<file path="config.mk">
export PLATFORM = asap7
export DESIGN_NAME = board_shift_seq
export DESIGN_NICKNAME = d
export VERILOG_FILES = /design/src/rtl/board_shift_seq.sv
export SDC_FILE = /design/constraint.sdc
export NUM_CORES = 1
export LEC_CHECK = 0
export BUFFER_PORTS_ARGS = -buffer_cell BUFx2_ASAP7_75t_R
export CAP_MARGIN = 5
export CORE_ASPECT_RATIO = 1.75
export CORE_MARGIN = 2.5
export CORE_UTILIZATION = 40
export CORNER = BC
export CTS_BUF_LIST = BUFx2_ASAP7_75t_R
export CTS_CLUSTER_SIZE = 24
export DETAILED_ROUTE_END_ITERATION = 8
export SLEW_MARGIN = 25
export SYNTH_ARGS = -nofsm -noshare
export SYNTH_HDL_FRONTEND = slang
export SYNTH_SLANG_ARGS = --single-unit
export TNS_END_PERCENT = 100
</file>
<file path="constraint.sdc">
# times in ps, capacitances in fF
create_clock -name clock -period 230 [get_ports clock]
set_clock_uncertainty 10 [all_clocks]
set_input_delay 11.5 -clock clock [delete_from_list [all_inputs] [get_ports clock]]
set_output_delay 11.5 -clock clock [all_outputs]
set_load 2 [all_outputs]
</file>
<file path="src/rtl/board_shift_seq.sv">
// Diagonal board-shift engine for the checkers move generator (shift/ray modes).
// Define BOARD_SHIFT_EARLY_EXIT_EN to stop a run as soon as the bitmap empties.
module board_shift_seq #(
    parameter int ROWS   = 8,
    parameter int COLS   = 4,
    parameter int STEP_W = 3,
    localparam int N     = ROWS * COLS
) (
    input  logic              clock,
    input  logic              reset_n,
    input  logic              in_valid,
    output logic              in_ready,
    input  logic [N-1:0]      in_board,
    input  logic [N-1:0]      in_block,
    input  logic [1:0]        in_dir,
    input  logic [STEP_W-1:0] in_steps,
    input  logic              in_mode,
    output logic              out_valid,
    input  logic              out_ready,
    output logic [N-1:0]      out_board,
    output logic [STEP_W-1:0] out_steps_done
);

    localparam logic [1:0] IDLE = 2'd0;
    localparam logic [1:0] RUN  = 2'd1;
    localparam logic [1:0] DONE = 2'd2;

    logic [1:0]        state;
    logic [1:0]        dir_q;
    logic [STEP_W-1:0] steps_q;
    logic [STEP_W-1:0] cnt_q;
    logic              mode_q;
    logic [N-1:0]      block_q;
    logic [N-1:0]      cur_q;
    logic [N-1:0]      acc_q;

    logic [N-1:0]      sh_ul, sh_ur, sh_dl, sh_dr;
    logic [N-1:0]      shifted;
    logic [N-1:0]      nxt_cur;
    logic [STEP_W-1:0] nxt_cnt;
    logic              stop;

    // Each destination square pulls from its unique source; rows alternate offset.
    for (genvar r = 0; r < ROWS; r++) begin : g_row
        for (genvar c = 0; c < COLS; c++) begin : g_col
            localparam int I = r * COLS + c;
            if (r == 0) begin : g_no_dn
                assign sh_dr[I] = 1'b0;
                assign sh_dl[I] = 1'b0;
            end else if (r % 2 == 1) begin : g_dn_even_src
                assign sh_dr[I] = cur_q[I-COLS];
                if (c < COLS - 1) begin : g_dl
                    assign sh_dl[I] = cur_q[I-COLS+1];
                end else begin : g_dl0
                    assign sh_dl[I] = 1'b0;
                end
            end else begin : g_dn_odd_src
                assign sh_dl[I] = cur_q[I-COLS];
                if (c > 0) begin : g_dr
                    assign sh_dr[I] = cur_q[I-COLS-1];
                end else begin : g_dr0
                    assign sh_dr[I] = 1'b0;
                end
            end
            if (r == ROWS - 1) begin : g_no_up
                assign sh_ur[I] = 1'b0;
                assign sh_ul[I] = 1'b0;
            end else if (r % 2 == 0) begin : g_up_odd_src
                assign sh_ul[I] = cur_q[I+COLS];
                if (c > 0) begin : g_ur
                    assign sh_ur[I] = cur_q[I+COLS-1];
                end else begin : g_ur0
                    assign sh_ur[I] = 1'b0;
                end
            end else begin : g_up_even_src
                assign sh_ur[I] = cur_q[I+COLS];
                if (c < COLS - 1) begin : g_ul
                    assign sh_ul[I] = cur_q[I+COLS+1];
                end else begin : g_ul0
                    assign sh_ul[I] = 1'b0;
                end
            end
        end
    end

    always_comb begin
        shifted = '0;
        unique case (dir_q)
            2'd0: shifted = sh_ul;
            2'd1: shifted = sh_ur;
            2'd2: shifted = sh_dl;
            2'd3: shifted = sh_dr;
            default: shifted = '0;
        endcase
    end

    assign nxt_cur = mode_q ? (shifted & ~block_q) : shifted;
    assign nxt_cnt = cnt_q + STEP_W'(1);

`ifdef BOARD_SHIFT_EARLY_EXIT_EN
    assign stop = (nxt_cnt == steps_q) || (nxt_cur == '0);
`else
    assign stop = (nxt_cnt == steps_q);
`endif

    always_ff @(posedge clock) begin
        if (!reset_n) begin
            state   <= IDLE;
            dir_q   <= '0;
            steps_q <= '0;
            cnt_q   <= '0;
            mode_q  <= 1'b0;
            block_q <= '0;
            cur_q   <= '0;
            acc_q   <= '0;
        end else begin
            unique case (state)
                IDLE: begin
                    if (in_valid) begin
                        dir_q   <= in_dir;
                        steps_q <= in_steps;
                        mode_q  <= in_mode;
                        block_q <= in_block;
                        cur_q   <= in_board;
                        acc_q   <= in_board;
                        cnt_q   <= '0;
                        state   <= (in_steps == '0) ? DONE : RUN;
                    end
                end
                RUN: begin
                    cur_q <= nxt_cur;
                    if (mode_q) begin
                        acc_q <= acc_q | nxt_cur;
                    end
                    cnt_q <= nxt_cnt;
                    if (stop) begin
                        state <= DONE;
                    end
                end
                DONE: begin
                    if (out_ready) begin
                        state <= IDLE;
                    end
                end
                default: state <= IDLE;
            endcase
        end
    end

    assign in_ready       = (state == IDLE);
    assign out_valid      = (state == DONE);
    assign out_board      = out_valid ? (mode_q ? acc_q : cur_q) : '0;
    assign out_steps_done = out_valid ? cnt_q : '0;

endmodule

</file>
<file path="asap7_excerpts/config.mk">
# From asap7/config.mk (excerpt)
# The design's config.mk overrides what is set with ?=.
export DONT_USE_CELLS          = *x1p*_ASAP7* *xp*_ASAP7*
export DONT_USE_CELLS          += SDF* ICG*
export IO_PLACER_H             ?= M4
export IO_PLACER_V             ?= M5
export MIN_ROUTING_LAYER       ?= M2
export MIN_CLK_ROUTING_LAYER   ?= M4
export MAX_ROUTING_LAYER       ?= M7
</file>
<file path="asap7_excerpts/tech.lef">
# From asap7/lef/asap7_tech_1x_201209.lef (excerpt)
LAYER M1
  TYPE ROUTING ;
  DIRECTION VERTICAL ;
  PITCH 0.036 ;
  WIDTH 0.018 ;
END M1
LAYER M2
  TYPE ROUTING ;
  DIRECTION HORIZONTAL ;
  WIDTH 0.018 ;
  PITCH 0.045 0.036 ;
END M2
LAYER M3
  TYPE ROUTING ;
  DIRECTION VERTICAL ;
  PITCH 0.036 ;
  WIDTH 0.018 ;
END M3
LAYER M4
  TYPE ROUTING ;
  DIRECTION HORIZONTAL ;
  PITCH 0.048 ;
  WIDTH 0.024 ;
END M4
LAYER M5
  TYPE ROUTING ;
  DIRECTION VERTICAL ;
  PITCH 0.048 ;
  WIDTH 0.024 ;
END M5
LAYER M6
  TYPE ROUTING ;
  DIRECTION HORIZONTAL ;
  PITCH 0.064 ;
  WIDTH 0.032 ;
END M6
LAYER M7
  TYPE ROUTING ;
  DIRECTION VERTICAL ;
  PITCH 0.064 ;
  WIDTH 0.032 ;
  TYPE ROUTING ;
  DIRECTION VERTICAL ;
END M7
# From asap7/lef/asap7sc7p5t_28_R_1x_220121a.lef (excerpt)
SITE asap7sc7p5t
  CLASS CORE ;
  SIZE 0.054 BY 0.270 ;
END asap7sc7p5t
</file>
<file path="asap7_excerpts/setRC.tcl">
# From asap7/setRC.tcl (excerpt)
# kohm/um and fF/um, for estimates until the routed wires are extracted.
set_layer_rc -layer M2 -resistance 4.62311E-02 -capacitance 1.84542E-01
set_layer_rc -layer M3 -resistance 3.63251E-02 -capacitance 1.53955E-01
set_layer_rc -layer M4 -resistance 2.03083E-02 -capacitance 1.89434E-01
set_layer_rc -layer M5 -resistance 1.93005E-02 -capacitance 1.71593E-01
set_layer_rc -layer M6 -resistance 1.18619E-02 -capacitance 1.76146E-01
set_layer_rc -layer M7 -resistance 1.25311E-02 -capacitance 1.47030E-01
set_wire_rc -signal -resistance 3.23151E-02 -capacitance 1.73323E-01
set_wire_rc -clock -resistance 5.13971E-02 -capacitance 1.44549E-01
</file>
<file path="asap7_excerpts/cells.lib">
/* Excerpt of the cell library that the flow read, with its values unchanged. Cells: for some kinds
   of gate, the type with the most instances after synthesis of the first run. It also covers part
   of the worst setup path after layout of the first run. Delay tables are given for some arcs of
   that path, cut to the rows and columns near its slews and loads. Where several tables fit an
   arc's edges, the slowest sets its delay; tables that set no delay on this path are left out. The
   other tables are samples, cut to their first index points. All files have the units and
   conditions of the first. Everything else is left out. */
/* asap7/lib/NLDM/asap7sc7p5t_AO_RVT_FF_nldm_211120.lib.gz */
library (asap7sc7p5t_AO_RVT_FF_nldm_211120) {
  delay_model : table_lookup;
  capacitive_load_unit (1,ff);
  leakage_power_unit : "1pW";
  time_unit : "1ps";
  voltage_unit : "1V";
  nom_temperature : 0;
  nom_voltage : 0.77;
  operating_conditions (PVT_0P77V_0C) {
    process : 1;
    temperature : 0;
    voltage : 0.77;
  }
  lu_table_template (delay_template_7x7_x1) {
    variable_1 : input_net_transition;
    variable_2 : total_output_net_capacitance;
  }
  cell (AO32x1_ASAP7_75t_R) {
    area : 0.11664;
    pin (Y) {
      direction : output;
      function : "(A1 * A2 * A3) + (B1 * B2)";
      max_capacitance : 46.08;
      timing () {
        related_pin : "B2";
        timing_sense : positive_unate;
        timing_type : combinational;
        when : "(A1 * A2 * !A3 * B1)";
        cell_rise (delay_template_7x7_x1) {
          index_1 ("5, 10");
          index_2 ("0.72, 1.44");
          values ( \
            "16.6578, 19.4343", \
            "17.5846, 20.3581" \
          );
        }
      }
    }
    pin (A1) {
      direction : input;
      capacitance : 0.555933;
    }
    pin (A2) {
      direction : input;
      capacitance : 0.469737;
    }
    pin (A3) {
      direction : input;
      capacitance : 0.517448;
    }
    pin (B1) {
      direction : input;
      capacitance : 0.485909;
    }
    pin (B2) {
      direction : input;
      capacitance : 0.443089;
    }
  }
}
/* asap7/lib/NLDM/asap7sc7p5t_INVBUF_RVT_FF_nldm_220122.lib.gz */
library (asap7sc7p5t_INVBUF_RVT_FF_nldm_211120) {
  lu_table_template (delay_template_7x7_x1) {
    variable_1 : input_net_transition;
    variable_2 : total_output_net_capacitance;
  }
  cell (BUFx2_ASAP7_75t_R) {
    area : 0.0729;
    leakage_power () {
      value : 86.9786;
    }
    pin (Y) {
      direction : output;
      function : "A";
      max_capacitance : 92.16;
    }
    pin (A) {
      direction : input;
      capacitance : 0.577042;
    }
  }
  cell (BUFx6f_ASAP7_75t_R) {
    area : 0.1458;
    pin (Y) {
      direction : output;
      function : "A";
      max_capacitance : 184.32;
      timing () {
        related_pin : "A";
        timing_sense : positive_unate;
        timing_type : combinational;
        cell_fall (delay_template_7x7_x1) {
          index_1 ("10, 20, 40");
          index_2 ("11.52, 23.04, 46.08");
          values ( \
            "17.745, 22.5971, 31.841", \
            "20.795, 25.6444, 34.9128", \
            "25.426, 30.38, 39.6808" \
          );
        }
      }
    }
    pin (A) {
      direction : input;
      capacitance : 1.33316;
    }
  }
  cell (INVx1_ASAP7_75t_R) {
    area : 0.04374;
    leakage_power () {
      value : 32.6162;
    }
    pin (Y) {
      direction : output;
      function : "!A";
      max_capacitance : 46.08;
    }
    pin (A) {
      direction : input;
      capacitance : 0.683716;
    }
  }
}
/* asap7/lib/NLDM/asap7sc7p5t_OA_RVT_FF_nldm_211120.lib.gz */
library (asap7sc7p5t_OA_RVT_FF_nldm_211120) {
  power_lut_template (power_template_7x7_x1) {
    variable_1 : input_transition_time;
    variable_2 : total_output_net_capacitance;
  }
  cell (OA211x2_ASAP7_75t_R) {
    area : 0.11664;
    leakage_power () {
      value : 109.87;
    }
    pin (Y) {
      direction : output;
      function : "(A1 * B * C) + (A2 * B * C)";
      max_capacitance : 92.16;
      internal_power () {
        related_pin : "C";
        when : "(!A1 * A2 * B)";
        rise_power (power_template_7x7_x1) {
          index_1 ("5, 10, 20");
          index_2 ("1.44, 2.88, 5.76");
          values ( \
            "0.241871, 0.248194, 0.257926", \
            "0.239628, 0.245737, 0.255553", \
            "0.236844, 0.242005, 0.245015" \
          );
        }
      }
    }
    pin (A1) {
      direction : input;
      capacitance : 0.541166;
    }
    pin (A2) {
      direction : input;
      capacitance : 0.570419;
    }
    pin (B) {
      direction : input;
      capacitance : 0.437017;
    }
    pin (C) {
      direction : input;
      capacitance : 0.447261;
    }
  }
}
/* asap7/lib/NLDM/asap7sc7p5t_SIMPLE_RVT_FF_nldm_211120.lib.gz */
library (asap7sc7p5t_SIMPLE_RVT_FF_nldm_250407) {
  lu_table_template (delay_template_7x7) {
    variable_1 : input_net_transition;
    variable_2 : total_output_net_capacitance;
  }
  cell (AND3x1_ASAP7_75t_R) {
    area : 0.08748;
    pin (Y) {
      direction : output;
      function : "(A * B * C)";
      max_capacitance : 46.08;
      timing () {
        related_pin : "B";
        timing_sense : positive_unate;
        timing_type : combinational;
        cell_rise (delay_template_7x7) {
          index_1 ("5, 10, 20");
          index_2 ("0.72, 1.44, 2.88");
          values ( \
            "16.7725, 19.377, 23.8259", \
            "17.7186, 20.3156, 24.7689", \
            "19.5793, 22.1907, 26.653" \
          );
        }
      }
    }
    pin (A) {
      direction : input;
      capacitance : 0.653322;
    }
    pin (B) {
      direction : input;
      capacitance : 0.612447;
    }
    pin (C) {
      direction : input;
      capacitance : 0.645417;
    }
  }
  cell (NAND2x1_ASAP7_75t_R) {
    area : 0.08748;
    cell_leakage_power : 73.0228;
    leakage_power () {
      value : 73.0228;
    }
    pin (Y) {
      direction : output;
      function : "(!A) + (!B)";
      max_capacitance : 46.08;
      timing () {
        related_pin : "A";
        timing_sense : negative_unate;
        timing_type : combinational;
        cell_rise (delay_template_7x7) {
          index_1 ("40, 80, 160");
          index_2 ("1.44, 2.88");
          values ( \
            "19.5726, 24.8797", \
            "26.6672, 33.6571", \
            "37.2873, 46.4897" \
          );
        }
      }
    }
    pin (A) {
      direction : input;
      capacitance : 1.07898;
    }
    pin (B) {
      direction : input;
      capacitance : 1.08055;
    }
  }
}
/* asap7/lib/NLDM/asap7sc7p5t_SEQ_RVT_FF_nldm_220123.lib */
library (asap7sc7p5t_SEQ_RVT_FF_nldm_220123) {
  power_lut_template (passive_power_template_7x1) {
    variable_1 : input_transition_time;
  }
  cell (DFFHQNx1_ASAP7_75t_R) {
    area : 0.2916;
    leakage_power () {
      value : 150.698;
    }
    pin (QN) {
      direction : output;
      function : "IQN";
      max_capacitance : 46.08;
    }
    pin (CLK) {
      direction : input;
      capacitance : 0.52201;
      internal_power () {
        when : "(!D * !QN)";
        fall_power (passive_power_template_7x1) {
          index_1 ("5, 10");
          values ( \
            "0.729938, 0.724046" \
          );
        }
      }
    }
    pin (D) {
      direction : input;
      capacitance : 0.62135;
    }
    ff (IQN,IQNN) {
      clocked_on : "CLK";
      next_state : "!D";
    }
  }
}
</file>
# --- Use of the excerpt's cells after synthesis of the first run ---
synth_cell_usage:
  columns: ["lib_cell", "n", "total_area_um2"]
  rows:
  - ["OA211x2", 122, 14.230]
  - ["DFFHQNx1", 107, 31.201]
  - ["NAND2x1", 79, 6.911]
  - ["INVx1", 62, 2.712]
  - ["BUFx2", 53, 3.864]
  - ["AND3x1", 19, 1.662]
  - ["AO32x1", 14, 1.633]
  - ["BUFx6f", 6, 0.875]
  - ["other types (27)", 279, 28.139]
  - ["total", 741, 91.227]

# --- Cell delays on the worst setup path of the routed design of the first run ---
# Extracted parasitics: loads include the wires, and delays are computed at the effective capacitance, not at the whole load.
layout_launch:
  kind: "flip-flop to flip-flop"
  launch_clk_at_ps: 55.6
layout_path_arcs:
  columns: ["lib_cell", "arc", "edges", "input_wire_delay_ps", "in_slew_ps", "fanout", "load_fF", "arc_delay_ps"]
  rows:
  - ["DFFHQNx1", "CLK->QN", "rise->fall", 0.0, 38.8, 4, 3.93, 52.5]
  - ["BUFx6f", "A->Y", "fall->fall", 0.5, 31.0, 37, 30.94, 24.7]
  - ["NAND2x1", "A->Y", "fall->rise", 15.2, 56.3, 2, 1.59, 23.0]
  - ["OA21x2", "B->Y", "rise->rise", 0.2, 24.9, 1, 1.03, 18.9]
  - ["AND3x1", "B->Y", "rise->rise", 0.1, 8.6, 1, 1.66, 20.6]
  - ["AO21x1", "B->Y", "rise->rise", 0.4, 15.0, 1, 0.85, 13.2]
  - ["BUFx2", "A->Y", "rise->rise", 0.1, 9.0, 2, 1.60, 14.3]
  - ["AO32x1", "B2->Y", "rise->rise", 0.1, 8.0, 1, 0.61, 16.8]
  - ["BUFx2", "A->Y", "rise->rise", 0.0, 9.8, 1, 0.68, 13.1]
layout_capture:
  t_arrival_ps: 269.3
  t_required_ps: 267.0
  path_slack_ps: -2.3

==> impl_metrics.env, run 1 <==
export IMPL_status="finished, violations left"
export IMPL_failed_checks="setup timing"
export IMPL_r2r_end="acc_q[2]$_SDFFE_PN0P_"
export IMPL_yosysTopAreaCell="DFFHQNx1"
export IMPL_ff2ff_path_depth=8
export IMPL_core_area_um2=223.5
export IMPL_netlist_area_um2=91.23
export IMPL_pwr_share_comb_pct=38.5
export IMPL_area_growth_syn_to_layout_pct=29.98
export IMPL_fp_dieArea_um2=410.0
export IMPL_final_cell_mix="BUFx2, OA211x2, DFFHQNx1"
export IMPL_hp_class="primary input to register"
export IMPL_switchingPower_w=0.0006656
export IMPL_place_ws_ps=13.97
export IMPL_fp_dieH_um=24.98
export IMPL_powerDensity_nw_per_um2=16410
export IMPL_drtAntennaViolNets=0
export IMPL_switching_share_pct=34.19
export IMPL_finalSetupViolations=1
export IMPL_slew_headroom_pct=71.86
export IMPL_final_max_slew_violation_count=0
export IMPL_cp_slowest_cell="DFFHQNx1"
export IMPL_ys_top_cells_by_area="DFFHQNx1, OA211x2, OA21x2"
export IMPL_fp_row_count=73
export IMPL_h_tree_depth=3
export IMPL_worstMarginPinSlew_ps=90.05
export IMPL_numPortBuffers=110
export IMPL_antenna_cells=0
export IMPL_startpoint="dir_q[0]$_SDFFE_PN0P_"
export IMPL_start_kind="register"
export IMPL_ir_worst_vdd_mv=4.281
export IMPL_globalplace_congestion=0.5857
export IMPL_yosysSeqAreaShare_pct=34.20
export IMPL_grt_overflow=0
export IMPL_max_freq_ghz=4.305
export IMPL_use_m3_pct=19.00
export IMPL_avgSynthCellArea_um2=0.1231
export IMPL_viasPerCell=6.955
export IMPL_synthAdderAreaFrac_pct=0
export IMPL_crit_type="register to register"
export IMPL_drt_iter0_drc=197
export IMPL_cts_buffer_depth=2
export IMPL_top_usage_layer="M3"
export IMPL_syn_nets=815
export IMPL_clkLatencyLatePin_ps=56
export IMPL_layout_commonest_cell="BUFx2"
export IMPL_fin_tns_setup_ps=-2.308
export IMPL_grtUsageTotal_pct=8.146
export IMPL_clk_pin_slew_ps=41
export IMPL_cts_root_buf="BUFx2"
export IMPL_fin_crit_sh_pct=101.0
export IMPL_r2r_slack_ps=-2
export IMPL_synth_comb_area_leader="compound AO/OA/AOI/OAI gates"
export IMPL_cts_buffers=9
export IMPL_synth_simple_area_share_pct=18.83
export IMPL_drtPass1Iterations=4
export IMPL_r2r_start="dir_q[0]$_SDFFE_PN0P_"
export IMPL_vias=8325
export IMPL_maxCapViolCount=0
export IMPL_hold_viol=0
export IMPL_cts_tree="done"
export IMPL_endpoint_kind="register"
export IMPL_hpwl_um=2051
export IMPL_initial_core_util_pct=40.82
export IMPL_synthCells=741
export IMPL_p_seq_share_pct=45.0
export IMPL_synth_xor_area_share_pct=0.5274
export IMPL_drive_above_1_share_pct=63.37
export IMPL_fin_nets=1121
export IMPL_m2_usage_pct=14.60
export IMPL_cts_sinks=107
export IMPL_drcViolationCount=0
export IMPL_grt_pass1_vias=7715
export IMPL_leakagePower_nw=76.31
export IMPL_io_pins=111
export IMPL_p_clk_share_pct=16.4
export IMPL_crit_chain="BUFx6f -> NAND2x1 -> OA21x2 -> AND3x1 -> AO21x1 -> BUFx2 -> AO32x1 -> BUFx2"
export IMPL_synth_cell_types=35
export IMPL_synth_top_area_share_pct=34.20
export IMPL_critical_path_arrival_ps=269
export IMPL_rsz0062_at_grt="yes"
export IMPL_ys_warn_count=1
export IMPL_slowest_delay_ps=52
export IMPL_cp_common_cell="BUFx2"
export IMPL_die_x_um=16.42
export IMPL_ys_ff_latch=107
export IMPL_period_minus_slack_ps=232.3
export IMPL_grt_max_degree=38
export IMPL_cp_max_fo=37
export IMPL_grt_pass1_wl_um=4162
export IMPL_internal_power_w=0.001281
export IMPL_wl_per_cell_um=2.393
export IMPL_wirelength_um=2865
export IMPL_finalWorstSetupSlack_ps=-2.308
export IMPL_crit_path_end="acc_q[2]$_SDFFE_PN0P_"
export IMPL_globalRoutem4Util_pct=2.585
export IMPL_worstPathRequired_ps=267
export IMPL_synth_compound_area_share_pct=36.44
[how the worst min path moves through the flow]
stage | startpoint | end | slack, ps | cells after the start
after CTS | in_block[28] | block_q[28]$_SDFFE_PN0P_ | -4 | 5
after global routing | in_board[3] | cur_q[3]$_SDFFE_PN0P_ | 0.002 | 5
after detailed placement | in_block[28] | block_q[28]$_SDFFE_PN0P_ | 24 | 2
final | in_board[0] | cur_q[0]$_SDFFE_PN0P_ | 4 | 5
after global placement | in_block[8] | block_q[8]$_SDFFE_PN0P_ | 24 | 2
after floorplan | in_block[0] | block_q[0]$_SDFFE_PN0P_ | 13 | 1
[registers in the layout, indices dropped and copies added, names as in the netlist]
signal,count
dir_q,2
acc_q,32
cur_q,32
steps_q,3
mode_q,1
block_q,32
state,2
cnt_q,3
[critical path: cells and delay by family, from the launching register on]
| family | cells | cell delay [ps] |
|---|---|---|
| AOI/OAI and AO/OA | 3 | 49 |
| buffers and inverters | 3 | 52 |
| DFF | 1 | 52 |
| and+or+nand+nor | 2 | 44 |
[timing repair]
item                       in CTS  in global routing
gates resized for setup         7                 10
pin swaps                       0                  1
setup buffers                   4                  0
setup endpoints to repair      33                 39
hold buffers                  196                 24
hold endpoints to repair      107                 24
cloned                          0                  1
[synth_stat cells]
master	number
OA21x2	95
OR2x2	23
INVx4	1
OAI21x1	1
AND5x1	1
AO32x1	14
BUFx6f	6
AND4x1	3
XNOR2x2	3
OA22x2	3
BUFx2	53
AOI21x1	2
AO22x1	1
AOI211x1	2
OR4x1	2
NAND2x1	79
BUFx5	1
OR3x1	7
OA211x2	122
AND2x2	29
DFFHQNx1	107
INVx1	62
NAND3x1	1
BUFx3	8
NAND2x2	1
AND2x4	1
AOI22x1	16
AND3x1	19
OAI22x1	1
BUFx12f	2
AO21x1	45
NOR2x1	27
INVx3	1
BUFx4f	1
INVx2	1
[per-layer routing]
layer | vias up | wire [um]
M2 | 4515 | 894
M5 | 2 | 138
M3 | 496 | 1590
M1 | 3217 | -
M7 | - | 0
M6 | 0 | 2
M4 | 95 | 238
[power by group through the flow]
stage / logic, W / clock network (W) / registers, W
after CTS: 0.000731 / 0.000320 / 0.000875
after detailed placement: 0.000634 / 0 / 0.000900
after floorplan: 0.000559 / 0 / 0.000884
after global routing: 0.000777 / 0.000337 / 0.000881
final: 0.000750 / 0.000320 / 0.000877
after global placement: 0.000631 / 0 / 0.000900
[metrics by stage]
stage | hold WS, ps | std cells | util, % | power, W | instance area [um2]
finish | 3.777 | 1197 | 53.05 | 0.001946 | 118.6
global route | 0.002422 | 1197 | 53.05 | 0.001995 | 118.6
CTS | -3.807 | 1172 | 52.11 | 0.001926 | 116.5
detailed placement | 24.11 | 957 | 44.99 | 0.001534 | 100.6
global placement | 24.09 | 957 | 44.99 | 0.001531 | 100.6
floorplan | 12.58 | 741 | - | 0.001443 | 91.23
[area by class of cell]
cell class	instances	area [um2]
clock buffer	10	0.7290
clock inverter	5	0.3791
fill	1253	104.9
inverter	65	2.989
multi-input combinational	499	51.21
sequential	107	31.24
tap	146	4.257
timing repair buffer	365	27.77
[logic make-up after synthesis]
kind of cell / after synthesis
flip-flops: 107
XOR/XNOR: 3
buffers and inverters: 136
AND/OR/NAND/NOR: 193
AO/OA/AOI/OAI: 302
Note: power is estimated with default switching activity, not from simulation.
==> run 2, diff against run 1 <==
--- a/config.mk
+++ b/config.mk
@@ -5,6 +5,7 @@
 export SDC_FILE = /design/constraint.sdc
 export NUM_CORES = 1
 export LEC_CHECK = 0
+export ABC_AREA = 1
 export BUFFER_PORTS_ARGS = -buffer_cell BUFx2_ASAP7_75t_R
 export CAP_MARGIN = 5
 export CORE_ASPECT_RATIO = 1.75
@@ -14,7 +15,7 @@
 export CTS_BUF_LIST = BUFx2_ASAP7_75t_R
 export CTS_CLUSTER_SIZE = 24
 export DETAILED_ROUTE_END_ITERATION = 8
-export SLEW_MARGIN = 25
+export PLACE_DENSITY = 0.7
 export SYNTH_ARGS = -nofsm -noshare
 export SYNTH_HDL_FRONTEND = slang
 export SYNTH_SLANG_ARGS = --single-unit
==> run 2 against run 1 <==
  * The flow now finishes without violations
  * Combinational power grew to 2.9 times the previous value
  * Critical path depth shrank 3
  * Setup slack gained 6.3 ps
  * Sequential power grew 44%
  * Sequential cell count is the same
  * Critical endpoint is now out_board[30]
  * Largest power group is now combinational logic
==> impl_metrics.env, run 2 <==
export IMPL_drcViolationCount=0
export IMPL_yosysSeqAreaShare_pct=30.06
export IMPL_place_ws_ps=25.07
export IMPL_endpoint_kind="output port"
export IMPL_post_route_util_pct=52.75
export IMPL_top_regs="acc_q x32, block_q x32, cur_q x32"
export IMPL_wl_m4_um=240
export IMPL_die_x_um=17.18
export IMPL_ys_top_cells_by_area="DFFHQNx1, AOI21x1, NOR2x1"
export IMPL_hold_viol=0
export IMPL_final_max_slew_violation_count=0
export IMPL_final_seq_area_um2=31.22
export IMPL_hpwl_um=2022
export IMPL_drt_iter0_drc=96
export IMPL_fp_dieH_um=26.31
export IMPL_layout_commonest_cell="BUFx2"
export IMPL_grt_pass1_vias=8154
export IMPL_wl_m2_um=966
export IMPL_synthTopCellsByCount="NOR2x1, DFFHQNx1, AOI21x1, NAND2x1, AO21x1"
export IMPL_syn_nets=937
export IMPL_fp_row_count=78
export IMPL_wirelength_um=2714
export IMPL_grt_pass1_wl_um=4193
export IMPL_powerDensity_nw_per_um2=28170
export IMPL_status="complete, no violations"
export IMPL_p_total_w=0.003785
export IMPL_io_pins=111
export IMPL_drtPass1Iterations=4
export IMPL_m3WireLength_um=1423
export IMPL_drtAntennaViolNets=0
export IMPL_fin_crit_sh_pct=98.25
export IMPL_fin_nets=1283
export IMPL_cts_buffer_depth=2
export IMPL_fillers=1377
export IMPL_ir_worst_vdd_mv=8.786
export IMPL_core_area_um2=254.7
export IMPL_synth_cell_types=30
export IMPL_drive_above_1_share_pct=47.53
export IMPL_max_freq_ghz=4.425
export IMPL_yosysTopAreaCell="DFFHQNx1"
export IMPL_grt_max_degree=39
export IMPL_maxCapViolCount=0
export IMPL_grtUsageTotal_pct=7.067
export IMPL_finalSetupViolations=0
export IMPL_leakagePower_nw=80.60
export IMPL_worstPathRequired_ps=209
export IMPL_cts_tree="done"
export IMPL_antenna_cells=0
export IMPL_start_kind="register"
export IMPL_cp_max_fo=33
export IMPL_crit_type="register to output port"
export IMPL_ys_flop_type="DFFHQNx1"
export IMPL_rsz0062_at_grt="yes"
export IMPL_cp_slowest_cell="DFFHQNx1"
export IMPL_wl_per_cell_um=1.981
export IMPL_finalWorstSetupSlack_ps=4.031
export IMPL_avgSynthCellArea_um2=0.1203
export IMPL_vias=8672
export IMPL_fp_dieArea_um2=451.9
export IMPL_cts_root_buf="BUFx2"
export IMPL_ys_warn_count=1
export IMPL_period_minus_slack_ps=226.0
export IMPL_ys_async_sr_fraction_pct=0
export IMPL_viasPerCell=6.330
export IMPL_h_tree_depth=3
export IMPL_hp_class="primary input to register"
export IMPL_initial_core_util_pct=40.75
export IMPL_grt_overflow=0
export IMPL_crit_chain="BUFx3 -> BUFx12f -> NAND2x1 -> OA211x2 -> BUFx2"
export IMPL_synth_most_common_cell="NOR2x1"
export IMPL_cts_sinks=107
export IMPL_worstMarginPinSlew_ps=89.73
export IMPL_clk_pin_slew_ps=45
export IMPL_numPortBuffers=110
export IMPL_synthCells=863
export IMPL_clkLatencyLatePin_ps=57
export IMPL_cts_buffers=9
export IMPL_ys_ff_latch=107
export IMPL_slew_headroom_pct=71.96
export IMPL_synth_top_area_share_pct=30.06
export IMPL_area_growth_syn_to_layout_pct=29.44
export IMPL_globalplace_congestion=0.5721
export IMPL_multi_input_area_um2=63.07
export IMPL_slowest_delay_ps=48
export IMPL_netlist_area_um2=103.8
export IMPL_final_cell_mix="BUFx2, NOR2x1, AOI21x1, DFFHQNx1, NAND2x1"
export IMPL_critical_path_arrival_ps=204
==> run 2: per-layer routing <==
metal  track usage, %  vias up  part of all wire (%)
M3              15.66      401                    52
M1                  -     3560                     -
M7                  0        -                     0
M5              1.939        0                   3.1
M4              1.955       63                   8.8
M2              14.37     4648                    36
M6                  0        0                     0
==> run 2: final cells by class <==
class	instances	area share [%]
Clock inverter	7	0.4883
Tap cell	156	3.385
Sequential cell	107	23.23
Inverter	63	2.192
Multi-Input combinational cell	618	46.94
Clock buffer	9	0.4883
Timing Repair Buffer	410	23.27
==> run 2: report_power, final <==
group / switching (W) / internal, W
registers: 0.000211 / 0.00104
clock network: 0.000267 / 0.0000793
logic: 0.00123 / 0.000956
==> run 2: logic make-up after synthesis <==
family | share of synthesized area [%]
AND/OR/NAND/NOR | 25.27
XOR/XNOR | 0.6180
flip-flops | 30.06
AO/OA/AOI/OAI | 34.82
buffers and inverters | 9.242
==> run 2: final timing paths <==
check	startpoint	to	depth (start not counted)	slack (ps)
max reg2reg	state[1]$_SDFFE_PN0P_	block_q[10]$_SDFFE_PN0P_	7	5
min	in_block[27]	block_q[27]$_SDFFE_PN0P_	6	2
min reg2reg	acc_q[8]$_SDFFE_PN0P_	acc_q[8]$_SDFFE_PN0P_	2	37
max	mode_q$_SDFFE_PN0P_	out_board[30]	5	4
==> run 2: timing repair <==
item                       in CTS  in global routing
hold endpoints to repair      107                 34
setup endpoints to repair      33                 32
setup buffers                   4                  3
gates resized for setup         5                 10
hold buffers                  223                 34
==> run 2: critical path: cells and delay by family (launching register included) <==
family | cells | cell delay [ps]
buffers and inverters | 3 | 54
flip-flops | 1 | 48
AO/OA/AOI/OAI | 1 | 28
AND/OR/NAND/NOR | 1 | 8
==> run 2: through the flow <==
stage                     hold slack [ps]  area, um2  cells  TNS (ps)
after CTS                          -9.970      131.3   1333   -0.8988
after detailed placement            18.89      113.2   1090         0
after global placement              18.73      113.2   1090         0
after global routing               0.2024      134.4   1370    -11.24
final                               1.505      134.4   1370         0
after floorplan                     7.071      103.8    863         0
